Note: the PDK is modified. The flow below ran on IHP SG13G2 with a modified .lib file, in which the cells' delays, pin capacitances and power were randomly rescaled. The results are therefore not those of the original IHP SG13G2. The other PDK files (.lef, .gds, wire RC) are unchanged.

## config.mk

```make
export PLATFORM = ihp-sg13g2
export DESIGN_NAME = instruction_fetch
export DESIGN_NICKNAME = d
export VERILOG_FILES = /design/src/rtl/instruction_fetch_pkg.sv /design/src/rtl/instruction_fetch_slot.sv /design/src/rtl/instruction_fetch.sv
export SDC_FILE = /design/constraint.sdc
export NUM_CORES = 1
export LEC_CHECK = 0
export ABC_CLOCK_PERIOD_IN_PS = 4100
export BUFFER_PORTS_ARGS = -buffer_cell sg13g2_buf_4
export CAP_MARGIN = 15
export CORE_MARGIN = 20
export CORE_UTILIZATION = 52
export CTS_CLUSTER_DIAMETER = 120
export DETAILED_ROUTE_END_ITERATION = 6
export GPL_ROUTABILITY_DRIVEN = 1
export GPL_TIMING_DRIVEN = 0
export LIB_FILES = /design/modified/sg13g2_stdcell_typ_1p20V_25C.lib
export PLACE_DENSITY = 0.86
export SETUP_SLACK_MARGIN = 0.5
export SKIP_CTS_REPAIR_TIMING = 1
export SLEW_MARGIN = 20
export SYNTH_ARGS = -nofsm -noshare
export SYNTH_HDL_FRONTEND = slang
export SYNTH_SLANG_ARGS = --single-unit
```

## constraint.sdc

```tcl
create_clock -name clk -period 4.1 [get_ports clk]
set_clock_uncertainty 0.15 [all_clocks]
set_input_delay 0.41 -clock clk [delete_from_list [all_inputs] [get_ports clk]]
set_output_delay 0.41 -clock clk [all_outputs]
set_load 0.03 [all_outputs]
```

## src/rtl/instruction_fetch_pkg.sv

```systemverilog
// Shared widths, constants and FSM encoding for the instruction fetch stage.
package instruction_fetch_pkg;

    localparam int XLEN = 32;
    localparam logic [31:0] NOP_INST = 32'h0000_0013;

    typedef enum logic [2:0] {
        FETCH_BOOT  = 3'd0,
        FETCH_REQ   = 3'd1,
        FETCH_WAIT  = 3'd2,
        FETCH_DROP  = 3'd3,
        FETCH_FAULT = 3'd4
    } fetch_state_t;

    function automatic logic pc_aligned(input logic [XLEN-1:0] pc);
        return pc[1:0] == 2'b00;
    endfunction

endpackage

```

## src/rtl/instruction_fetch_slot.sv

```systemverilog
// One-entry output register for decode; flush beats load, load beats consume.
module fetch_slot
    import instruction_fetch_pkg::*;
(
    input  logic            clk,
    input  logic            rst,
    input  logic            flush,
    input  logic            load,
    input  logic            consume,
    input  logic [31:0]     load_inst,
    input  logic [XLEN-1:0] load_pc,
    input  logic            load_fault,
    output logic            valid,
    output logic [31:0]     inst,
    output logic [XLEN-1:0] pc,
    output logic            fault
);

    always_ff @(posedge clk or posedge rst) begin
        if (rst) begin
            valid <= 1'b0;
            inst  <= NOP_INST;
            pc    <= '0;
            fault <= 1'b0;
        end else if (flush) begin
            valid <= 1'b0;
            inst  <= NOP_INST;
            fault <= 1'b0;
        end else if (load) begin
            valid <= 1'b1;
            inst  <= load_inst;
            pc    <= load_pc;
            fault <= load_fault;
        end else if (consume) begin
            valid <= 1'b0;
        end
    end

endmodule

```

## src/rtl/instruction_fetch.sv

```systemverilog
// Fetch stage: one outstanding imem read, redirect-aware drop of stale data,
// misaligned-PC fault tagging and a one-entry registered slot toward decode.
module instruction_fetch
    import instruction_fetch_pkg::*;
(
    input  logic            clk,
    input  logic            rst,
    input  logic [XLEN-1:0] pc_i,
    output logic            pc_advance_o,
    input  logic            redirect_i,
    output logic            imem_req_valid_o,
    input  logic            imem_req_ready_i,
    output logic [XLEN-1:0] imem_req_addr_o,
    input  logic            imem_rsp_valid_i,
    input  logic [31:0]     imem_rsp_data_i,
    output logic            inst_valid_o,
    input  logic            inst_ready_i,
    output logic [31:0]     inst_o,
    output logic [XLEN-1:0] inst_pc_o,
    output logic            inst_fault_o
);

    fetch_state_t    state, next_state;
    logic [XLEN-1:0] req_pc;
    logic            slot_free;
    logic            req_fire;
    logic            slot_load;
    logic [31:0]     slot_inst;
    logic [XLEN-1:0] slot_pc;
    logic            slot_fault;

    assign slot_free       = !inst_valid_o || inst_ready_i;
    assign imem_req_addr_o = pc_i;
    assign req_fire        = imem_req_valid_o && imem_req_ready_i;

    always_ff @(posedge clk or posedge rst) begin
        if (rst) begin
            state <= FETCH_BOOT;
        end else begin
            state <= next_state;
        end
    end

    always_ff @(posedge clk or posedge rst) begin
        if (rst) begin
            req_pc <= '0;
        end else if (req_fire) begin
            req_pc <= pc_i;
        end
    end

    // Requests only go out when the slot can take the answer, so a response never overflows it.
    always_comb begin
        next_state       = state;
        imem_req_valid_o = 1'b0;
        pc_advance_o     = 1'b0;
        slot_load        = 1'b0;
        slot_inst        = imem_rsp_data_i;
        slot_pc          = req_pc;
        slot_fault       = 1'b0;
        case (state)
            FETCH_BOOT: next_state = FETCH_REQ;
            FETCH_REQ: begin
                if (pc_aligned(pc_i)) begin
                    imem_req_valid_o = slot_free && !redirect_i;
                    if (slot_free && !redirect_i && imem_req_ready_i) begin
                        next_state = FETCH_WAIT;
                    end
                end else if (slot_free && !redirect_i) begin
                    slot_load  = 1'b1;
                    slot_inst  = NOP_INST;
                    slot_pc    = pc_i;
                    slot_fault = 1'b1;
                    next_state = FETCH_FAULT;
                end
            end
            FETCH_WAIT: begin
                if (imem_rsp_valid_i) begin
                    next_state = FETCH_REQ;
                    if (!redirect_i) begin
                        slot_load    = 1'b1;
                        pc_advance_o = 1'b1;
                    end
                end else if (redirect_i) begin
                    next_state = FETCH_DROP;
                end
            end
            FETCH_DROP: begin
                if (imem_rsp_valid_i) begin
                    next_state = FETCH_REQ;
                end
            end
            FETCH_FAULT: begin
                if (redirect_i) begin
                    next_state = FETCH_REQ;
                end
            end
            default: next_state = FETCH_BOOT;
        endcase
    end

    fetch_slot u_slot (
        .clk        (clk),
        .rst        (rst),
        .flush      (redirect_i),
        .load       (slot_load),
        .consume    (inst_valid_o && inst_ready_i),
        .load_inst  (slot_inst),
        .load_pc    (slot_pc),
        .load_fault (slot_fault),
        .valid      (inst_valid_o),
        .inst       (inst_o),
        .pc         (inst_pc_o),
        .fault      (inst_fault_o)
    );

endmodule

```

## ihp-sg13g2_excerpts/config.mk

```make
# Some lines of ihp-sg13g2/config.mk
# A value set with ?= is a default, which the design's own settings replace.
export DONT_USE_CELLS += \
sg13g2_lgcp_1 \
sg13g2_sighold \
sg13g2_slgcp_1 \
sg13g2_dfrbp_2
export IO_PLACER_V ?= Metal2
export IO_PLACER_H ?= Metal3
export MIN_ROUTING_LAYER    ?= Metal2
export MAX_ROUTING_LAYER    ?= Metal5
```

## ihp-sg13g2_excerpts/tech.lef

```lef
# Some lines of ihp-sg13g2/lef/sg13g2_tech.lef
LAYER Metal1
  TYPE ROUTING ;
  DIRECTION HORIZONTAL ;
  PITCH 0.42 ;
  WIDTH 0.16 ;
END Metal1
LAYER Metal2
  TYPE ROUTING ;
  DIRECTION VERTICAL ;
  PITCH 0.48 ;
  WIDTH 0.20 ;
END Metal2
LAYER Metal3
  TYPE ROUTING ;
  DIRECTION HORIZONTAL ;
  PITCH 0.42 ;
  WIDTH 0.20 ;
END Metal3
LAYER Metal4
  TYPE ROUTING ;
  DIRECTION VERTICAL ;
  PITCH 0.48 ;
  WIDTH 0.20 ;
END Metal4
LAYER Metal5
  TYPE ROUTING ;
  DIRECTION HORIZONTAL ;
  PITCH 0.42 ;
  WIDTH 0.20 ;
END Metal5
# Some lines of ihp-sg13g2/lef/sg13g2_stdcell.lef
SITE CoreSite
  CLASS CORE ;
  SIZE 0.48 BY 3.78 ;
END CoreSite
```

## ihp-sg13g2_excerpts/setRC.tcl

```tcl
# Some lines of ihp-sg13g2/setRC.tcl
# kohm/um and pF/um, for estimates until the routed wires are extracted.
set_layer_rc -layer Metal2 -resistance 2.53519E-03 -capacitance 1.69121E-04
set_layer_rc -layer Metal3 -resistance 1.54329E-03 -capacitance 1.82832E-04
set_layer_rc -layer Metal4 -resistance 6.31424E-04 -capacitance 1.66454E-04
set_layer_rc -layer Metal5 -resistance 6.84051E-04 -capacitance 8.57431E-05
set_wire_rc -signal -resistance 2.07259E-03 -capacitance 1.73072E-04
set_wire_rc -clock -resistance 2.48603E-03 -capacitance 1.44812E-04
```

## ihp-sg13g2_excerpts/modified/cells.lib

```liberty
/* Modified .lib (not the original IHP SG13G2 values) */
/* An excerpt, not the whole library; the values are the modified ones that the flow read. It holds,
   for a selection of cell families, the type with the most total area after synthesis of run 1. It
   also covers part of the worst setup path after synthesis of run 1. Delay tables are given for
   some arcs of that path, cut to the rows and columns near its slews and loads. Further tables are
   examples, with their first few index points only. Everything else is left out. */
/* /design/modified/sg13g2_stdcell_typ_1p20V_25C.lib (modified) */
library (sg13g2_stdcell_typ_1p20V_25C) {
  delay_model : table_lookup;
  capacitive_load_unit (1,pf);
  leakage_power_unit : "1pW";
  time_unit : "1ns";
  voltage_unit : "1V";
  nom_voltage : 1.2;
  power_lut_template (POWER_7x7ds1) {
    variable_1 : input_transition_time;
    variable_2 : total_output_net_capacitance;
  }
  lu_table_template (TIMING_DELAY_7x7ds1) {
    variable_1 : input_net_transition;
    variable_2 : total_output_net_capacitance;
  }
  power_lut_template (passive_POWER_7x1ds1) {
    variable_1 : input_transition_time;
  }
  cell (sg13g2_a221oi_1) {
    area : 14.5152;
    cell_leakage_power : 145.228;
    pin (Y) {
      direction : "output";
      function : "!((A1*A2)+(B1*B2)+C1)";
      timing () {
        related_pin : "A1";
        timing_sense : negative_unate;
        timing_type : combinational;
        cell_rise (TIMING_DELAY_7x7ds1) {
          index_1 ("0.0186, 0.0966");
          index_2 ("0.001, 0.0234, 0.039");
          values ( \
            "0.126012, 0.362673, 0.525007", \
            "0.159462, 0.398604, 0.561341" \
          );
        }
      }
    }
    pin (A1) {
      direction : "input";
      capacitance : 0.00302588;
    }
    pin (A2) {
      direction : "input";
      capacitance : 0.00306252;
    }
    pin (B1) {
      direction : "input";
      capacitance : 0.00298302;
    }
    pin (B2) {
      direction : "input";
      capacitance : 0.003081;
    }
    pin (C1) {
      direction : "input";
      capacitance : 0.00291302;
    }
  }
  cell (sg13g2_and2_1) {
    area : 9.072;
    cell_leakage_power : 250.45;
    pin (X) {
      direction : "output";
      function : "(A*B)";
      internal_power () {
        related_pin : "B";
        rise_power (POWER_7x7ds1) {
          index_1 ("0.0186, 0.0966");
          index_2 ("0.001, 0.0234");
          values ( \
            "0.00603917, 0.00635022", \
            "0.00584864, 0.00612708" \
          );
        }
      }
    }
    pin (A) {
      direction : "input";
      capacitance : 0.00305107;
    }
    pin (B) {
      direction : "input";
      capacitance : 0.00304334;
    }
  }
  cell (sg13g2_and4_1) {
    area : 14.5152;
    pin (X) {
      direction : "output";
      function : "(A*B*C*D)";
      timing () {
        related_pin : "D";
        timing_sense : positive_unate;
        timing_type : combinational;
        cell_rise (TIMING_DELAY_7x7ds1) {
          index_1 ("0.0966, 0.174");
          index_2 ("0.001, 0.0234, 0.039");
          values ( \
            "0.165943, 0.24834, 0.293286", \
            "0.186266, 0.269698, 0.314633" \
          );
        }
      }
    }
    pin (A) {
      direction : "input";
      capacitance : 0.00284372;
    }
    pin (B) {
      direction : "input";
      capacitance : 0.00299495;
    }
    pin (C) {
      direction : "input";
      capacitance : 0.00298943;
    }
    pin (D) {
      direction : "input";
      capacitance : 0.00299898;
    }
  }
  cell (sg13g2_buf_1) {
    area : 7.2576;
    cell_leakage_power : 98.1821;
    pin (X) {
      direction : "output";
      function : "A";
    }
    pin (A) {
      direction : "input";
      capacitance : 0.00248973;
    }
  }
  cell (sg13g2_buf_2) {
    area : 9.072;
    pin (X) {
      direction : "output";
      function : "A";
      timing () {
        related_pin : "A";
        timing_sense : positive_unate;
        timing_type : combinational;
        cell_rise (TIMING_DELAY_7x7ds1) {
          index_1 ("0.0186, 0.0966");
          index_2 ("0.001, 0.0468, 0.078");
          values ( \
            "0.0470974, 0.10601, 0.142772", \
            "0.0785471, 0.138367, 0.17509" \
          );
        }
        cell_fall (TIMING_DELAY_7x7ds1) {
          index_1 ("0.0186, 0.0966");
          index_2 ("0.001, 0.0468, 0.078");
          values ( \
            "0.0512801, 0.102957, 0.132473", \
            "0.0817561, 0.134525, 0.164112" \
          );
        }
      }
    }
    pin (A) {
      direction : "input";
      capacitance : 0.00288119;
    }
  }
  cell (sg13g2_buf_4) {
    area : 14.5152;
    pin (X) {
      direction : "output";
      function : "A";
      timing () {
        related_pin : "A";
        timing_sense : positive_unate;
        timing_type : combinational;
        cell_rise (TIMING_DELAY_7x7ds1) {
          index_1 ("0.0186, 0.0966, 0.174");
          index_2 ("0.001, 0.0936, 0.156");
          values ( \
            "0.0595247, 0.123036, 0.160015", \
            "0.0945521, 0.159057, 0.195843", \
            "0.119338, 0.185921, 0.222565" \
          );
        }
      }
    }
    pin (A) {
      direction : "input";
      capacitance : 0.00407237;
    }
  }
  cell (sg13g2_dfrbpq_1) {
    area : 48.9888;
    cell_leakage_power : 719.828;
    pin (Q) {
      direction : "output";
      function : "IQ";
      timing () {
        related_pin : "CLK";
        timing_sense : non_unate;
        timing_type : rising_edge;
        cell_rise (TIMING_DELAY_7x7ds1) {
          index_1 ("0.0186, 0.0966, 0.174");
          index_2 ("0.001, 0.0234, 0.039");
          values ( \
            "0.146933, 0.208263, 0.24898", \
            "0.18225, 0.24412, 0.284946", \
            "0.206379, 0.268135, 0.308951" \
          );
        }
      }
    }
    pin (CLK) {
      direction : "input";
      capacitance : 0.00401604;
      internal_power () {
        rise_power (passive_POWER_7x1ds1) {
          index_1 ("0.0186, 0.0966, 0.174");
          values ( \
            "0.010384, 0.0100209, 0.0100457" \
          );
        }
      }
    }
    pin (D) {
      direction : "input";
      capacitance : 0.00205845;
    }
    pin (RESET_B) {
      direction : "input";
      capacitance : 0.00737566;
    }
    ff (IQ,IQN) {
      clear : "RESET_B'";
      clocked_on : "CLK";
      next_state : "D";
    }
  }
  cell (sg13g2_inv_1) {
    area : 5.4432;
    cell_leakage_power : 95.7649;
    pin (Y) {
      direction : "output";
      function : "!(A)";
      timing () {
        related_pin : "A";
        timing_sense : negative_unate;
        timing_type : combinational;
        cell_rise (TIMING_DELAY_7x7ds1) {
          index_1 ("0.0186, 0.0966");
          index_2 ("0.001, 0.0234");
          values ( \
            "0.0240607, 0.0993294", \
            "0.0466051, 0.149033" \
          );
        }
      }
    }
    pin (A) {
      direction : "input";
      capacitance : 0.00324022;
    }
  }
  cell (sg13g2_mux2_1) {
    area : 18.144;
    cell_leakage_power : 224.168;
    pin (X) {
      direction : "output";
      function : "(!S*A0)+(S*A1)";
      timing () {
        related_pin : "A0";
        timing_sense : positive_unate;
        timing_type : combinational;
        cell_rise (TIMING_DELAY_7x7ds1) {
          index_1 ("0.0186, 0.0966");
          index_2 ("0.001, 0.0234, 0.039");
          values ( \
            "0.0979808, 0.185564, 0.240616", \
            "0.142025, 0.230021, 0.285192" \
          );
        }
      }
      internal_power () {
        related_pin : "S";
        rise_power (POWER_7x7ds1) {
          index_1 ("0.0186, 0.0966, 0.174");
          index_2 ("0.001, 0.0234");
          values ( \
            "0.0115275, 0.0120109", \
            "0.0114115, 0.0118703", \
            "0.0113719, 0.0117408" \
          );
        }
      }
    }
    pin (A0) {
      direction : "input";
      capacitance : 0.00322544;
    }
    pin (A1) {
      direction : "input";
      capacitance : 0.00334615;
    }
    pin (S) {
      direction : "input";
      capacitance : 0.00585836;
    }
  }
  cell (sg13g2_nand2b_1) {
    area : 9.072;
    cell_leakage_power : 132.477;
    pin (Y) {
      direction : "output";
      function : "!(!A_N*B)";
      timing () {
        related_pin : "A_N";
        timing_sense : positive_unate;
        timing_type : combinational;
        cell_rise (TIMING_DELAY_7x7ds1) {
          index_1 ("0.0186, 0.0966, 0.174");
          index_2 ("0.001, 0.0234, 0.039");
          values ( \
            "0.0500063, 0.11286, 0.154641", \
            "0.0820235, 0.145426, 0.187385", \
            "0.102216, 0.166198, 0.208092" \
          );
        }
      }
    }
    pin (A_N) {
      direction : "input";
      capacitance : 0.00307179;
    }
    pin (B) {
      direction : "input";
      capacitance : 0.00414476;
    }
  }
  cell (sg13g2_nor2_1) {
    area : 7.2576;
    pin (Y) {
      direction : "output";
      function : "!(A+B)";
      timing () {
        related_pin : "B";
        timing_sense : negative_unate;
        timing_type : combinational;
        cell_rise (TIMING_DELAY_7x7ds1) {
          index_1 ("0.0186, 0.0966");
          index_2 ("0.001, 0.0234");
          values ( \
            "0.0464312, 0.219928", \
            "0.076397, 0.266176" \
          );
        }
      }
    }
    pin (A) {
      direction : "input";
      capacitance : 0.00392248;
    }
    pin (B) {
      direction : "input";
      capacitance : 0.00376559;
    }
  }
  cell (sg13g2_nor2b_1) {
    area : 9.072;
    cell_leakage_power : 169.335;
    pin (Y) {
      direction : "output";
      function : "!(A+!B_N)";
    }
    pin (A) {
      direction : "input";
      capacitance : 0.00377129;
    }
    pin (B_N) {
      direction : "input";
      capacitance : 0.00292305;
    }
  }
  cell (sg13g2_o21ai_1) {
    area : 9.072;
    cell_leakage_power : 214.022;
    pin (Y) {
      direction : "output";
      function : "!((A1+A2)*B1)";
      timing () {
        related_pin : "A1";
        timing_sense : negative_unate;
        timing_type : combinational;
        cell_rise (TIMING_DELAY_7x7ds1) {
          index_1 ("0.0186, 0.0966, 0.174");
          index_2 ("0.001, 0.0234");
          values ( \
            "0.0909044, 0.304133", \
            "0.129674, 0.348204", \
            "0.154882, 0.38592" \
          );
        }
      }
    }
    pin (A1) {
      direction : "input";
      capacitance : 0.00421444;
    }
    pin (A2) {
      direction : "input";
      capacitance : 0.00417575;
    }
    pin (B1) {
      direction : "input";
      capacitance : 0.00401204;
    }
  }
  cell (sg13g2_or3_1) {
    area : 12.7008;
    cell_leakage_power : 191.419;
    pin (X) {
      direction : "output";
      function : "(A+B+C)";
      timing () {
        related_pin : "A";
        timing_sense : positive_unate;
        timing_type : combinational;
        cell_rise (TIMING_DELAY_7x7ds1) {
          index_1 ("0.0186, 0.0966");
          index_2 ("0.001, 0.0234, 0.039");
          values ( \
            "0.0703665, 0.144095, 0.191739", \
            "0.114932, 0.18909, 0.23669" \
          );
        }
      }
    }
    pin (A) {
      direction : "input";
      capacitance : 0.00332061;
    }
    pin (B) {
      direction : "input";
      capacitance : 0.00323537;
    }
    pin (C) {
      direction : "input";
      capacitance : 0.00307594;
    }
  }
}
```

# results with the modified .lib
* Cells and area after synthesis of run 1, for the excerpt's cell types
Cells by type:
- dfrbpq_1 | count 101, area of all instances 4947.9 sq um
- mux2_1 | count 32, area of all instances 580.6 sq um
- and2_1 | count 63, area of all instances 571.5 sq um
- a221oi_1 | count 32, area of all instances 464.5 sq um
- or3_1 | count 30, area of all instances 381.0 sq um
- buf_1 | count 50, area of all instances 362.9 sq um
- inv_1 | count 38, area of all instances 206.8 sq um
- buf_2 | count 13, area of all instances 117.9 sq um
- buf_4 | count 8, area of all instances 116.1 sq um
- nand2b_1 | count 6, area of all instances 54.4 sq um
- nor2b_1 | count 4, area of all instances 36.3 sq um
- o21ai_1 | count 4, area of all instances 36.3 sq um
- nor2_1 | count 4, area of all instances 29.0 sq um
- and4_1 | count 1, area of all instances 14.5 sq um
- other types (9) | count 77, area of all instances 959.7 sq um
- all cells | count 463, area of all instances 8879.6 sq um

* Cell delays on the worst setup path before layout of run 1
OpenSTA, ideal clock, no wires.
Start of the path: path type input to output, input arrival 0.4100 ns
Arcs:
- buf_2 | timing arc A to X, transitions fall to fall, slew at the input 0.0000 ns, fanout 8, output load 0.0361 pF, arc delay 0.0834 ns, arrival at the output 0.4934 ns
- nor2_1 | timing arc B to Y, transitions fall to rise, slew at the input 0.0556 ns, fanout 3, output load 0.0094 pF, arc delay 0.1290 ns, arrival at the output 0.6224 ns
- and4_1 | timing arc D to X, transitions rise to rise, slew at the input 0.1316 ns, fanout 1, output load 0.0029 pF, arc delay 0.1823 ns, arrival at the output 0.8046 ns
- buf_2 | timing arc A to X, transitions rise to rise, slew at the input 0.0389 ns, fanout 4, output load 0.0118 pF, arc delay 0.0692 ns, arrival at the output 0.8738 ns
- buf_4 | timing arc A to X, transitions rise to rise, slew at the input 0.0308 ns, fanout 10, output load 0.0357 pF, arc delay 0.0889 ns, arrival at the output 0.9627 ns
- buf_2 | timing arc A to X, transitions rise to rise, slew at the input 0.0440 ns, fanout 10, output load 0.0591 pF, arc delay 0.1310 ns, arrival at the output 1.0938 ns
End of the path: arrival 1.0938 ns, required time 3.5400 ns, setup slack 2.4462 ns

# results with the modified .lib
==> results of run 1 <==
[registers in the layout (all words and copies together) (netlist names)]
signal and flops:
req_pc 32, state 3, u_slot.fault 1, u_slot.inst 32, u_slot.pc 32, u_slot.valid 1
[cell type report]
cell class              instances  area, sq um  share of cell area (%)
plain buffers                  71          597                    4.88
clock buffers                  28          552                    4.51
inverters                      38          209                    1.71
multi-input cells             253         3130                    25.6
flip-flops and latches        101         4950                    40.5
repair buffers                217         2790                    22.8
[worst max-delay path, delay by kind of cell]
kind	cells	cell delay, ps
AND/OR/NAND/NOR	2	360
buffers and inverters	6	620
[how the worst max path moves through the flow]
stage / from / end / slack (ps) / depth (start not counted)
5_1_grt: state[0] / pc_advance_o / 2010 / 7
6_report: redirect_i / pc_advance_o / 2130 / 8
4_1_cts: redirect_i / pc_advance_o / 2120 / 8
2_1_floorplan: rst / req_pc[0] / 1880 / 1
3_3_place_gp: rst / u_slot.pc[23] / 1430 / 2
3_5_place_dp: redirect_i / pc_advance_o / 2130 / 8
[stage by stage]
step	hold WS (ps)	utilization, %	cell area (sq um)	total power, mW	instances
CTS	117	75.3	12200	3.89	708
detailed placement	109	71.9	11700	3.00	680
global route	124	75.3	12200	4.00	708
finish	116	75.3	12200	3.87	708
global placement	106	69.7	11300	2.93	630
floorplan	96.6	-	8880	2.45	463
[cells in the final DEF (no fill, tap or decap), types with 16 or more instances in the layout]
cell type    n
a21o_1      34
dfrbpq_1   101
mux2_1      32
buf_8       16
and3_1      30
a221oi_1    32
inv_1       37
and2_1      63
buf_1      100
buf_4      187
or3_1       30
[power groups by stage]
stage,combinational [mW],clock (mW),sequential (mW)
final,1.19,0.880,1.80
after global routing,1.25,0.919,1.83
after CTS,1.19,0.888,1.80
after detailed placement,1.18,0,1.82
after global placement,1.12,0,1.81
after floorplan,0.512,0,1.94
[per-layer routing]
layer	routed length (um)	up-vias	part of all wire, %	track usage (%)
Metal4	350	0	1.7	0.111
Metal1	-	2131	-	-
Metal5	0	-	0	0
Metal3	8240	65	39	13.6
Metal2	12400	1907	59	27.1
[cells by family (layout without fill, tap and decap cells)]
kind of cell | Yosys count | count (layout) | share of synthesized area [%]
AND/OR/NAND/NOR | 146 | 146 | 17.6
flip-flops | 101 | 101 | 55.7
buffers and inverters | 109 | 354 | 9.05
AO/OA/AOI/OAI | 75 | 75 | 11.1
multiplexers | 32 | 32 | 6.54
==> summary.md, run 1 <==
| Metric | Value |
|---|---|
| Vias | `4103` |
| First-pass GRT wire length | `31900 um` |
| Vias in the first global route | `4324` |
| Setup violations, final | `0` |
| RSZ-0062 raised after global routing | `false` |
| Fraction of layout cells with a size suffix above 1 | `31.1%` |
| Fmax | `0.508 GHz` |
| Reg2reg setup slack | `2300 ps` |
| Headroom to the max-slew limit | `approximately nine tenths` |
| Synth Warn # | `1` |
| Clk root buf | `buf_4` |
| PwrDens | `317 nW/um^2` |
| Most used DFF post-synth | `dfrbpq_1` |
| Syn nets | `533` |
| Worst flop-to-flop path startpoint | `state[0]` |
| Sw Share | `~25%` |
| Setup TNS | `0 ps` |
| Mean Syn Cell Area | `~19 sq um` |
| TritonCTS clock tree | `built` |
| Hpwl dp | `17200 um` |
| VDD IR-drop max | `around 5500 uV` |
| Wire per inst | `around 30 um` |
| Switching pwr | `0.969 mW` |
| Leak | `444 nW` |
| CP startpoint kind | `primary input` |
| Synth area leaders | `dfrbpq_1 56%, mux2_1 6.5%, and2_1 6.4%` |
| Drc violations | `0` |
| Diode count | `0` |
| Initial antenna violation count | `0` |
| Num tapcells | `0` |
| Critical path class | `in -> out` |
| Worst-Margin Slew | `277 ps` |
| Die W | `171 um` |
| Post-synth top area cell | `dfrbpq_1` |
| Fraction of power consumed by the clock network | `a little under a quarter` |
| CP Cell Sequence | `buf_2, nor2_1, and4_1, buf_2, buf_4, buf_1, buf_2, buf_4` |
| Slowest CP cell | `and4_1` |
| Seq cells post-synth | `101` |
| Sequential cell area fraction in the yosys report | `about 56%` |
| GRT Total Usage | `under 10%` |
| Combinational share of power | `30.7%` |
| Run status | `finished, violations left` |
| GP Congestion | `0.529` |
| Row cnt | `33` |
| Die height | `171 um` |
| Largest net degree at the start of global routing | `17` |
| Clk Latency, worst-skew pair | `290 ps` |
| Worst-path maximum fanout | `8` |
| Cells after synthesis | `463` |
| Sink Count | `101` |
| CP required | `3540 ps` |
| Count leader, synth | `dfrbpq_1` |
| Fill count | `683` |
| Setup slack after layout | `between 2000 and 2500 ps` |
| CTS H-Tree Depth | `4` |
| Final Max Tran Viols | `0` |
| Max-fanout violation count | `1` |
| Int Pwr | `2.90 mW` |
| FF-to-FF path depth | `8` |
| Crit end category | `output port` |
| Total CTS buffers | `17` |
| Most used cell, CP | `buf_2` |
| Max incr delay on CP | `around 200 ps` |
| Clock Pin Slew Worst Setup and Hold Paths | `approximately 30 ps` |
| CTS Buffer Depth | `2` |
| Min-delay src | `req_pc[1]` |
| Final Hold Viols | `0` |
| Total grt overflow | `0` |
| Vias per inst | `around 5.8` |
| I/O pin cnt | `between 150 and 200` |
| Worst Hold Depth | `1` |
| Antenna-violating nets left | `0` |
| DP Worst Slack | `2130 ps` |
| Synth cell types | `23` |
| Port buffer count | `~170` |
| Die area | `a little under 30000 sq um` |
| Initial drt markers | `219` |
| Core Box Area | `16200 sq um` |
| Mapped Area | `8880 sq um` |
| Max-Cap Viols | `0` |
| Hold Crit Class | `reg -> reg` |
| Area added between synthesis and finish | `37.6%` |
| Final net count | `769` |
| Failing checks | `fanout limit` |
| Starting Density | `54.7%` |
| R2r endpoint | `u_slot.pc[3]` |
| Top cells by count, synth | `101 x dfrbpq_1, 63 x and2_1, 50 x buf_1` |
| Final period util | `48.0%` |
| Share of the synthesized area in the top cell type | `55.7%` |
| Sequential power share | `between 40% and 50%` |
| Hold EP | `req_pc[1]` |
| Arrival time worst endpoint | `1410 ps` |
| Final WL | `21000 um` |
| Final Critical Period | `~2000 ps` |
| Pre-antenna DRT Iters | `4` |
No activity file was read; power rests on OpenSTA's default activity.
==> run 2: changes to the inputs <==
--- a/config.mk
+++ b/config.mk
@@ -5,7 +5,7 @@
 export SDC_FILE = /design/constraint.sdc
 export NUM_CORES = 1
 export LEC_CHECK = 0
-export ABC_CLOCK_PERIOD_IN_PS = 4100
+export ABC_CLOCK_PERIOD_IN_PS = 2000
 export BUFFER_PORTS_ARGS = -buffer_cell sg13g2_buf_4
 export CAP_MARGIN = 15
 export CORE_MARGIN = 20
==> constraint.sdc (replaced) <==
create_clock -name clk -period 2 [get_ports clk]
set_clock_uncertainty 0.15 [all_clocks]
set_input_delay 0.2 -clock clk [delete_from_list [all_inputs] [get_ports clk]]
set_output_delay 0.2 -clock clk [all_outputs]
set_load 0.03 [all_outputs]
# results with the modified .lib
==> run 2 against run 1 <==
- sequential power rose by 110%
- final cell count rose by 10%
- routed wire length up 15%
- non-clock buffer count increased by 74
- critical endpoint is now u_slot.pc[5]
- total power grew 110%
- hold slack worse by 82 ps
- the run still ends with fanout limit unresolved
- via count is 14% higher
==> summary.md, run 2 (synthesis results as in run 1) <==
| Metric | Value |
|---|---|
| Final net count | `approximately 840` |
| Area added between synthesis and finish | `51.8%` |
| Worst Hold Depth | `2` |
| CP startpoint kind | `register` |
| Switching pwr | `2.09 mW` |
| Clk Latency, worst-skew pair | `just under 300 ps` |
| Hpwl dp | `17700 um` |
| Fill count | `538` |
| Worst-path maximum fanout | `8` |
| Final Critical Period | `1490 ps` |
| Sequential power share | `between 40% and 50%` |
| Starting Density | `54.7%` |
| Sink Count | `between 100 and 150` |
| I/O pin cnt | `170` |
| Run status | `finished, violations left` |
| Int Pwr | `6.17 mW` |
| Vias | `4657` |
| Crit path capture | `u_slot.pc[5]` |
| Initial antenna violation count | `0` |
| Commonest non-fill, non-tap cell in the layout | `buf_4` |
| Clk root buf | `buf_4` |
| Pre-antenna DRT Iters | `5` |
| Core Box Area | `16200 sq um` |
| VDD IR-drop max | `10200 uV` |
| DP Worst Slack | `168 ps` |
| Die area | `29100 sq um` |
| Final period util | `74.6%` |
| Crit end category | `register` |
| Critical path class | `reg -> reg` |
| Row cnt | `33` |
| FF-to-FF path depth | `8` |
| Setup TNS | `0 ps` |
| Vias per inst | `5.96` |
| Wire per inst | `30.9 um` |
| Leak | `381 nW` |
| PwrDens | `slightly above 600 nW/um^2` |
| Worst Setup SP | `state[2]` |
| Total grt overflow | `0` |
| GP Congestion | `0.518` |
| Setup violations, final | `0` |
| Clock Pin Slew Worst Setup and Hold Paths | `approximately 30 ps` |
| Failing checks | `fanout limit` |
| Die W | `171 um` |
| Worst-Margin Slew | `approximately 280 ps` |
| First-pass GRT wire length | `roughly 32000 um` |
| Vias in the first global route | `4393` |
| Die height | `about 170 um` |
| Biggest registers after layout | `req_pc x32, u_slot.inst x32, u_slot.pc x32` |
| Fmax | `approximately 0.67 GHz` |
| Total CTS buffers | `17` |
| Final Hold Viols | `0` |
| Diode count | `0` |
| RSZ-0062 raised after global routing | `true` |
| Drc violations | `0` |
| Sw Share | `~25%` |
| Commonest cells after routing, fill and taps aside | `189 x buf_4, 98 x dfrbpq_1, 95 x buf_1` |
| Port buffer count | `167` |
| Reg2reg setup slack | `510 ps` |
| Max-fanout violation count | `1` |
| CP required | `slightly above 2000 ps` |
| Max-Cap Viols | `0` |
| Headroom to the max-slew limit | `88.8%` |
| Fraction of layout cells with a size suffix above 1 | `31.1%` |
| Initial drt markers | `290` |
| Num tapcells | `0` |
| Worst flop-to-flop path startpoint | `state[2]` |
| Largest net degree at the start of global routing | `17` |
| TritonCTS clock tree | `built` |
| Antenna-violating nets left | `0` |
| Combinational share of power | `roughly 33%` |
| GRT Total Usage | `9.95%` |
| CTS Buffer Depth | `2` |
| CTS H-Tree Depth | `4` |
| Arrival time worst endpoint | `about 1500 ps` |
| Hold Crit Class | `in -> reg` |
| Final Max Tran Viols | `0` |
| Fraction of power consumed by the clock network | `22.0%` |
| Setup slack after layout | `just over 500 ps` |
| Final WL | `approximately 24000 um` |
| R2r endpoint | `u_slot.pc[5]` |
-- run 2: area by class of cell --
class | count | area, sq um | area share, %
Sequential cell | 101 | 4950 | 36.8
Timing Repair Buffer | 291 | 4000 | 29.7
Multi-Input combinational cell | 253 | 3150 | 23.3
Buffer | 71 | 610 | 4.52
Clock buffer | 28 | 552 | 4.09
Inverter | 38 | 212 | 1.58
-- run 2: metrics by stage --
step	hold WS (ps)	cells	utilization [%]	area [sq um]	power, mW
finish	33.9	782	83.0	13500	8.26
global route	13.4	782	83.0	13500	8.54
detailed placement	111	680	71.9	11700	6.17
floorplan	96.6	463	-	8890	5.02
global placement	107	630	69.7	11300	6.00
CTS	-37.1	708	75.3	12200	7.99
-- run 2: worst max-delay path, cell delays in order, from the launching register on --
cell	delay, ps
dfrbpq_2	190
nand2b_2	120
nor4_2	230
buf_2	120
buf_8	70
buf_4	80
buf_8	70
a221oi_1	140
or3_1	200
-- run 2: routing by layer --
layer | part of all wire (%) | wire, um | global-route usage, % | vias to the layer above
Metal1 | - | - | - | 2278
Metal2 | 58 | 13900 | 27.7 | 2224
Metal3 | 38 | 9080 | 13.8 | 153
Metal4 | 4.6 | 1110 | 0.0632 | 2
Metal5 | 0.029 | 7 | 0 | -
-- run 2: worst min path at each step --
| stage | from | to |
|---|---|---|
| after CTS | imem_rsp_data_i[4] | u_slot.inst[4] |
| after global routing | redirect_i | u_slot.valid |
| final | redirect_i | u_slot.valid |
| after floorplan | req_pc[1] | req_pc[1] |
| after global placement | req_pc[1] | req_pc[1] |
| after detailed placement | req_pc[0] | req_pc[0] |
-- run 2: power by group through the flow --
| stage | clock [mW] | combinational (mW) | sequential (mW) |
|---|---|---|---|
| 6_report | 1.81 | 2.73 | 3.72 |
| 5_1_grt | 1.90 | 2.88 | 3.76 |
| 4_1_cts | 1.82 | 2.47 | 3.70 |
| 3_5_place_dp | 0 | 2.44 | 3.73 |
| 3_3_place_gp | 0 | 2.30 | 3.70 |
| 2_1_floorplan | 0 | 1.05 | 3.97 |
==> run 3: changes to the inputs <==
--- a/config.mk
+++ b/config.mk
@@ -5,17 +5,17 @@
 export SDC_FILE = /design/constraint.sdc
 export NUM_CORES = 1
 export LEC_CHECK = 0
-export ABC_CLOCK_PERIOD_IN_PS = 2000
+export ABC_CLOCK_PERIOD_IN_PS = 1300
 export BUFFER_PORTS_ARGS = -buffer_cell sg13g2_buf_4
 export CAP_MARGIN = 15
 export CORE_MARGIN = 20
-export CORE_UTILIZATION = 52
+export CORE_UTILIZATION = 47
 export CTS_CLUSTER_DIAMETER = 120
 export DETAILED_ROUTE_END_ITERATION = 6
 export GPL_ROUTABILITY_DRIVEN = 1
 export GPL_TIMING_DRIVEN = 0
 export LIB_FILES = /design/modified/sg13g2_stdcell_typ_1p20V_25C.lib
-export PLACE_DENSITY = 0.86
+export PLACE_DENSITY = 0.82
 export SETUP_SLACK_MARGIN = 0.5
 export SKIP_CTS_REPAIR_TIMING = 1
 export SLEW_MARGIN = 20
==> constraint.sdc (replaced) <==
create_clock -name clk -period 1.3 [get_ports clk]
set_clock_uncertainty 0.15 [all_clocks]
set_input_delay 0.13 -clock clk [delete_from_list [all_inputs] [get_ports clk]]
set_output_delay 0.13 -clock clk [all_outputs]
set_load 0.03 [all_outputs]
# results with the modified .lib
==> run 3 against run 2 <==
- first-iteration DRC count up 55%
- combinational power grew 140%
- count of clock-buffer cells in the layout stayed put
- maximum frequency shrank 6.4%
- non-clock buffer count increased by 67
- sequential cell count unchanged
- the flow finishes with violations (fanout limit, setup timing)
- sequential power increased by 60%
- global-route usage is 0.69 points lower
- final area up 17%
- critical path type unchanged
- critical path depth unchanged
==> summary.md, run 3 (synthesis results as in run 1) <==
| Metric | Value |
|---|---|
| Initial antenna violation count | `0` |
| DP Worst Slack | `-467 ps` |
| DP Area | `11900 sq um` |
| Biggest registers after layout | `req_pc x32, u_slot.inst x32, u_slot.pc x32` |
| Worst Hold Depth | `3` |
| Clock Pin Slew Worst Setup and Hold Paths | `40 ps` |
| Switching pwr | `3.84 mW` |
| Hold EP | `u_slot.pc[12]` |
| Headroom to the max-slew limit | `between 80 and 90%` |
| CP required | `1320 ps` |
| Area added between synthesis and finish | `77.5%` |
| Commonest non-fill, non-tap cell in the layout | `buf_1` |
| Max-fanout violation count | `1` |
| Fraction of layout cells with a size suffix above 1 | `40.5%` |
| Total grt overflow | `0` |
| Reg2reg setup slack | `-290 ps` |
| VDD IR-drop max | `32100 uV` |
| Min-delay src | `pc_i[12]` |
| Core Box Area | `18200 sq um` |
| Final Cell Area | `15800 sq um` |
| Die area | `between 30000 and 40000 sq um` |
| Sequential power share | `between 30% and 40%` |
| Die height | `between 150 and 200 um` |
| TritonCTS clock tree | `built` |
| Starting Density | `48.9%` |
| Wire per inst | `35.8 um` |
| Final Critical Period | `roughly 1600 ps` |
| Core Util, Final | `a little under 90%` |
| Sw Share | `25.0%` |
| Max-Cap Viols | `0` |
| Critical path class | `reg -> reg` |
| CTS H-Tree Depth | `4` |
| Fraction of power consumed by the clock network | `18.7%` |
| Final Max Tran Viols | `0` |
| CTS Buffer Depth | `2` |
| PwrDens | `between 900 and 1000 nW/um^2` |
| Initial drt markers | `450` |
| Leak | `432 nW` |
| Final WL | `30400 um` |
| Failing checks | `fanout limit, setup timing` |
| Vias | `~5300` |
| Largest net degree at the start of global routing | `17` |
| Int Pwr | `between 10 and 15 mW` |
| Antenna-violating nets left | `0` |
| Clk Latency, worst-skew pair | `roughly 290 ps` |
| Die W | `approximately 180 um` |
| First-pass GRT wire length | `32500 um` |
| Drc violations | `0` |
| FF-to-FF path depth | `8` |
| Final period util | `123%` |
| Worst flop-to-flop path startpoint | `state[2]` |
| Vias per inst | `6.25` |
| Final net count | `910` |
| Clk root buf | `buf_4` |
| Arrival time worst endpoint | `1610 ps` |
| Vias in the first global route | `4416` |
| I/O pin cnt | `170` |
| GRT Total Usage | `9.26%` |
| Post-Layout Cell Count | `849` |
| Setup slack after layout | `-295 ps` |
| Pre-antenna DRT Iters | `4` |
| GP Congestion | `0.562` |
| Run status | `finished, violations left` |
| Worst Setup SP | `state[2]` |
| Combinational share of power | `~43%` |
| RSZ-0062 raised after global routing | `true` |
| Worst-path maximum fanout | `8` |
| Total CTS buffers | `17` |
| Worst-Margin Slew | `285 ps` |
| Hpwl dp | `approximately 18000 um` |
| Row cnt | `35` |
| R2r endpoint | `u_slot.inst[31]` |
| Crit end category | `register` |
| Setup violations, final | `a little over 100` |
| Diode count | `0` |
| CP startpoint kind | `register` |
| Final Hold Viols | `0` |
| Placed instance count | `681` |
| Port buffer count | `167` |
| Hold Crit Class | `in -> reg` |
| Fmax | `0.627 GHz` |
| Num tapcells | `0` |
| Sink Count | `101` |
| Commonest cells after routing, fill and taps aside | `129 x buf_1, 115 x buf_4, 105 x buf_8` |
==> run 3: cell types whose count changed in the layout (fill, tap and decap cells not counted), sizes merged <==
cell         delta
buf            +62
dlygate4sd3     +5
==> run 3: cell type report <==
| type | instances | area [sq um] |
|---|---|---|
| timing repair buffer | 358 | 5820 |
| clock buffer | 28 | 552 |
| inverter | 38 | 245 |
| sequential | 101 | 5070 |
| buffer | 71 | 907 |
| fill | 458 | 2400 |
| multi-input combinational | 253 | 3170 |
==> run 3: through the flow <==
step / hold slack (ps) / setup TNS, ps / total power, mW
2_1_floorplan: 102 / 0 / 7.85
3_3_place_gp: 113 / -3990 / 9.37
3_5_place_dp: 118 / -25150 / 9.62
4_1_cts: -130 / -26500 / 12.4
5_1_grt: -16.3 / -20490 / 15.8
6_report: 1.59 / -17900 / 15.4
==> run 3: worst max-delay path by stage <==
stage / slack [ps] / endpoint / cells after the start
5_1_grt: -310 / u_slot.inst[31] / 8
6_report: -290 / u_slot.inst[31] / 8
3_5_place_dp: -470 / u_slot.pc[5] / 8
3_3_place_gp: -80 / u_slot.inst[5] / 7
4_1_cts: -490 / u_slot.pc[5] / 8
2_1_floorplan: 40 / u_slot.pc[2] / 6
==> run 3: power groups by stage <==
stage               combinational [mW]  clock (mW)  sequential, mW
floorplan                         1.73           0            6.12
global placement                  3.67           0            5.70
detailed placement                3.88           0            5.74
CTS                               3.91        2.81            5.70
global route                      6.80        2.99            6.00
finish                            6.57        2.87            5.94
==> run 3: critical path: stages (launching register included) <==
cell and delay [ps]:
dfrbpq_2 190, buf_2 70, nand2b_2 140, nor3_2 280
a221oi_1 180, buf_2 140, buf_8 80, buf_16 60
a21o_1 180
==> run 3: metal layers <==
metal | wire length (um) | GRT usage, % | up-vias
Metal1 | - | - | 2402
Metal2 | 17600 | 26.0 | 2603
Metal3 | 10600 | 12.6 | 300
Metal4 | 2210 | 0 | 4
Metal5 | 11 | 0 | -
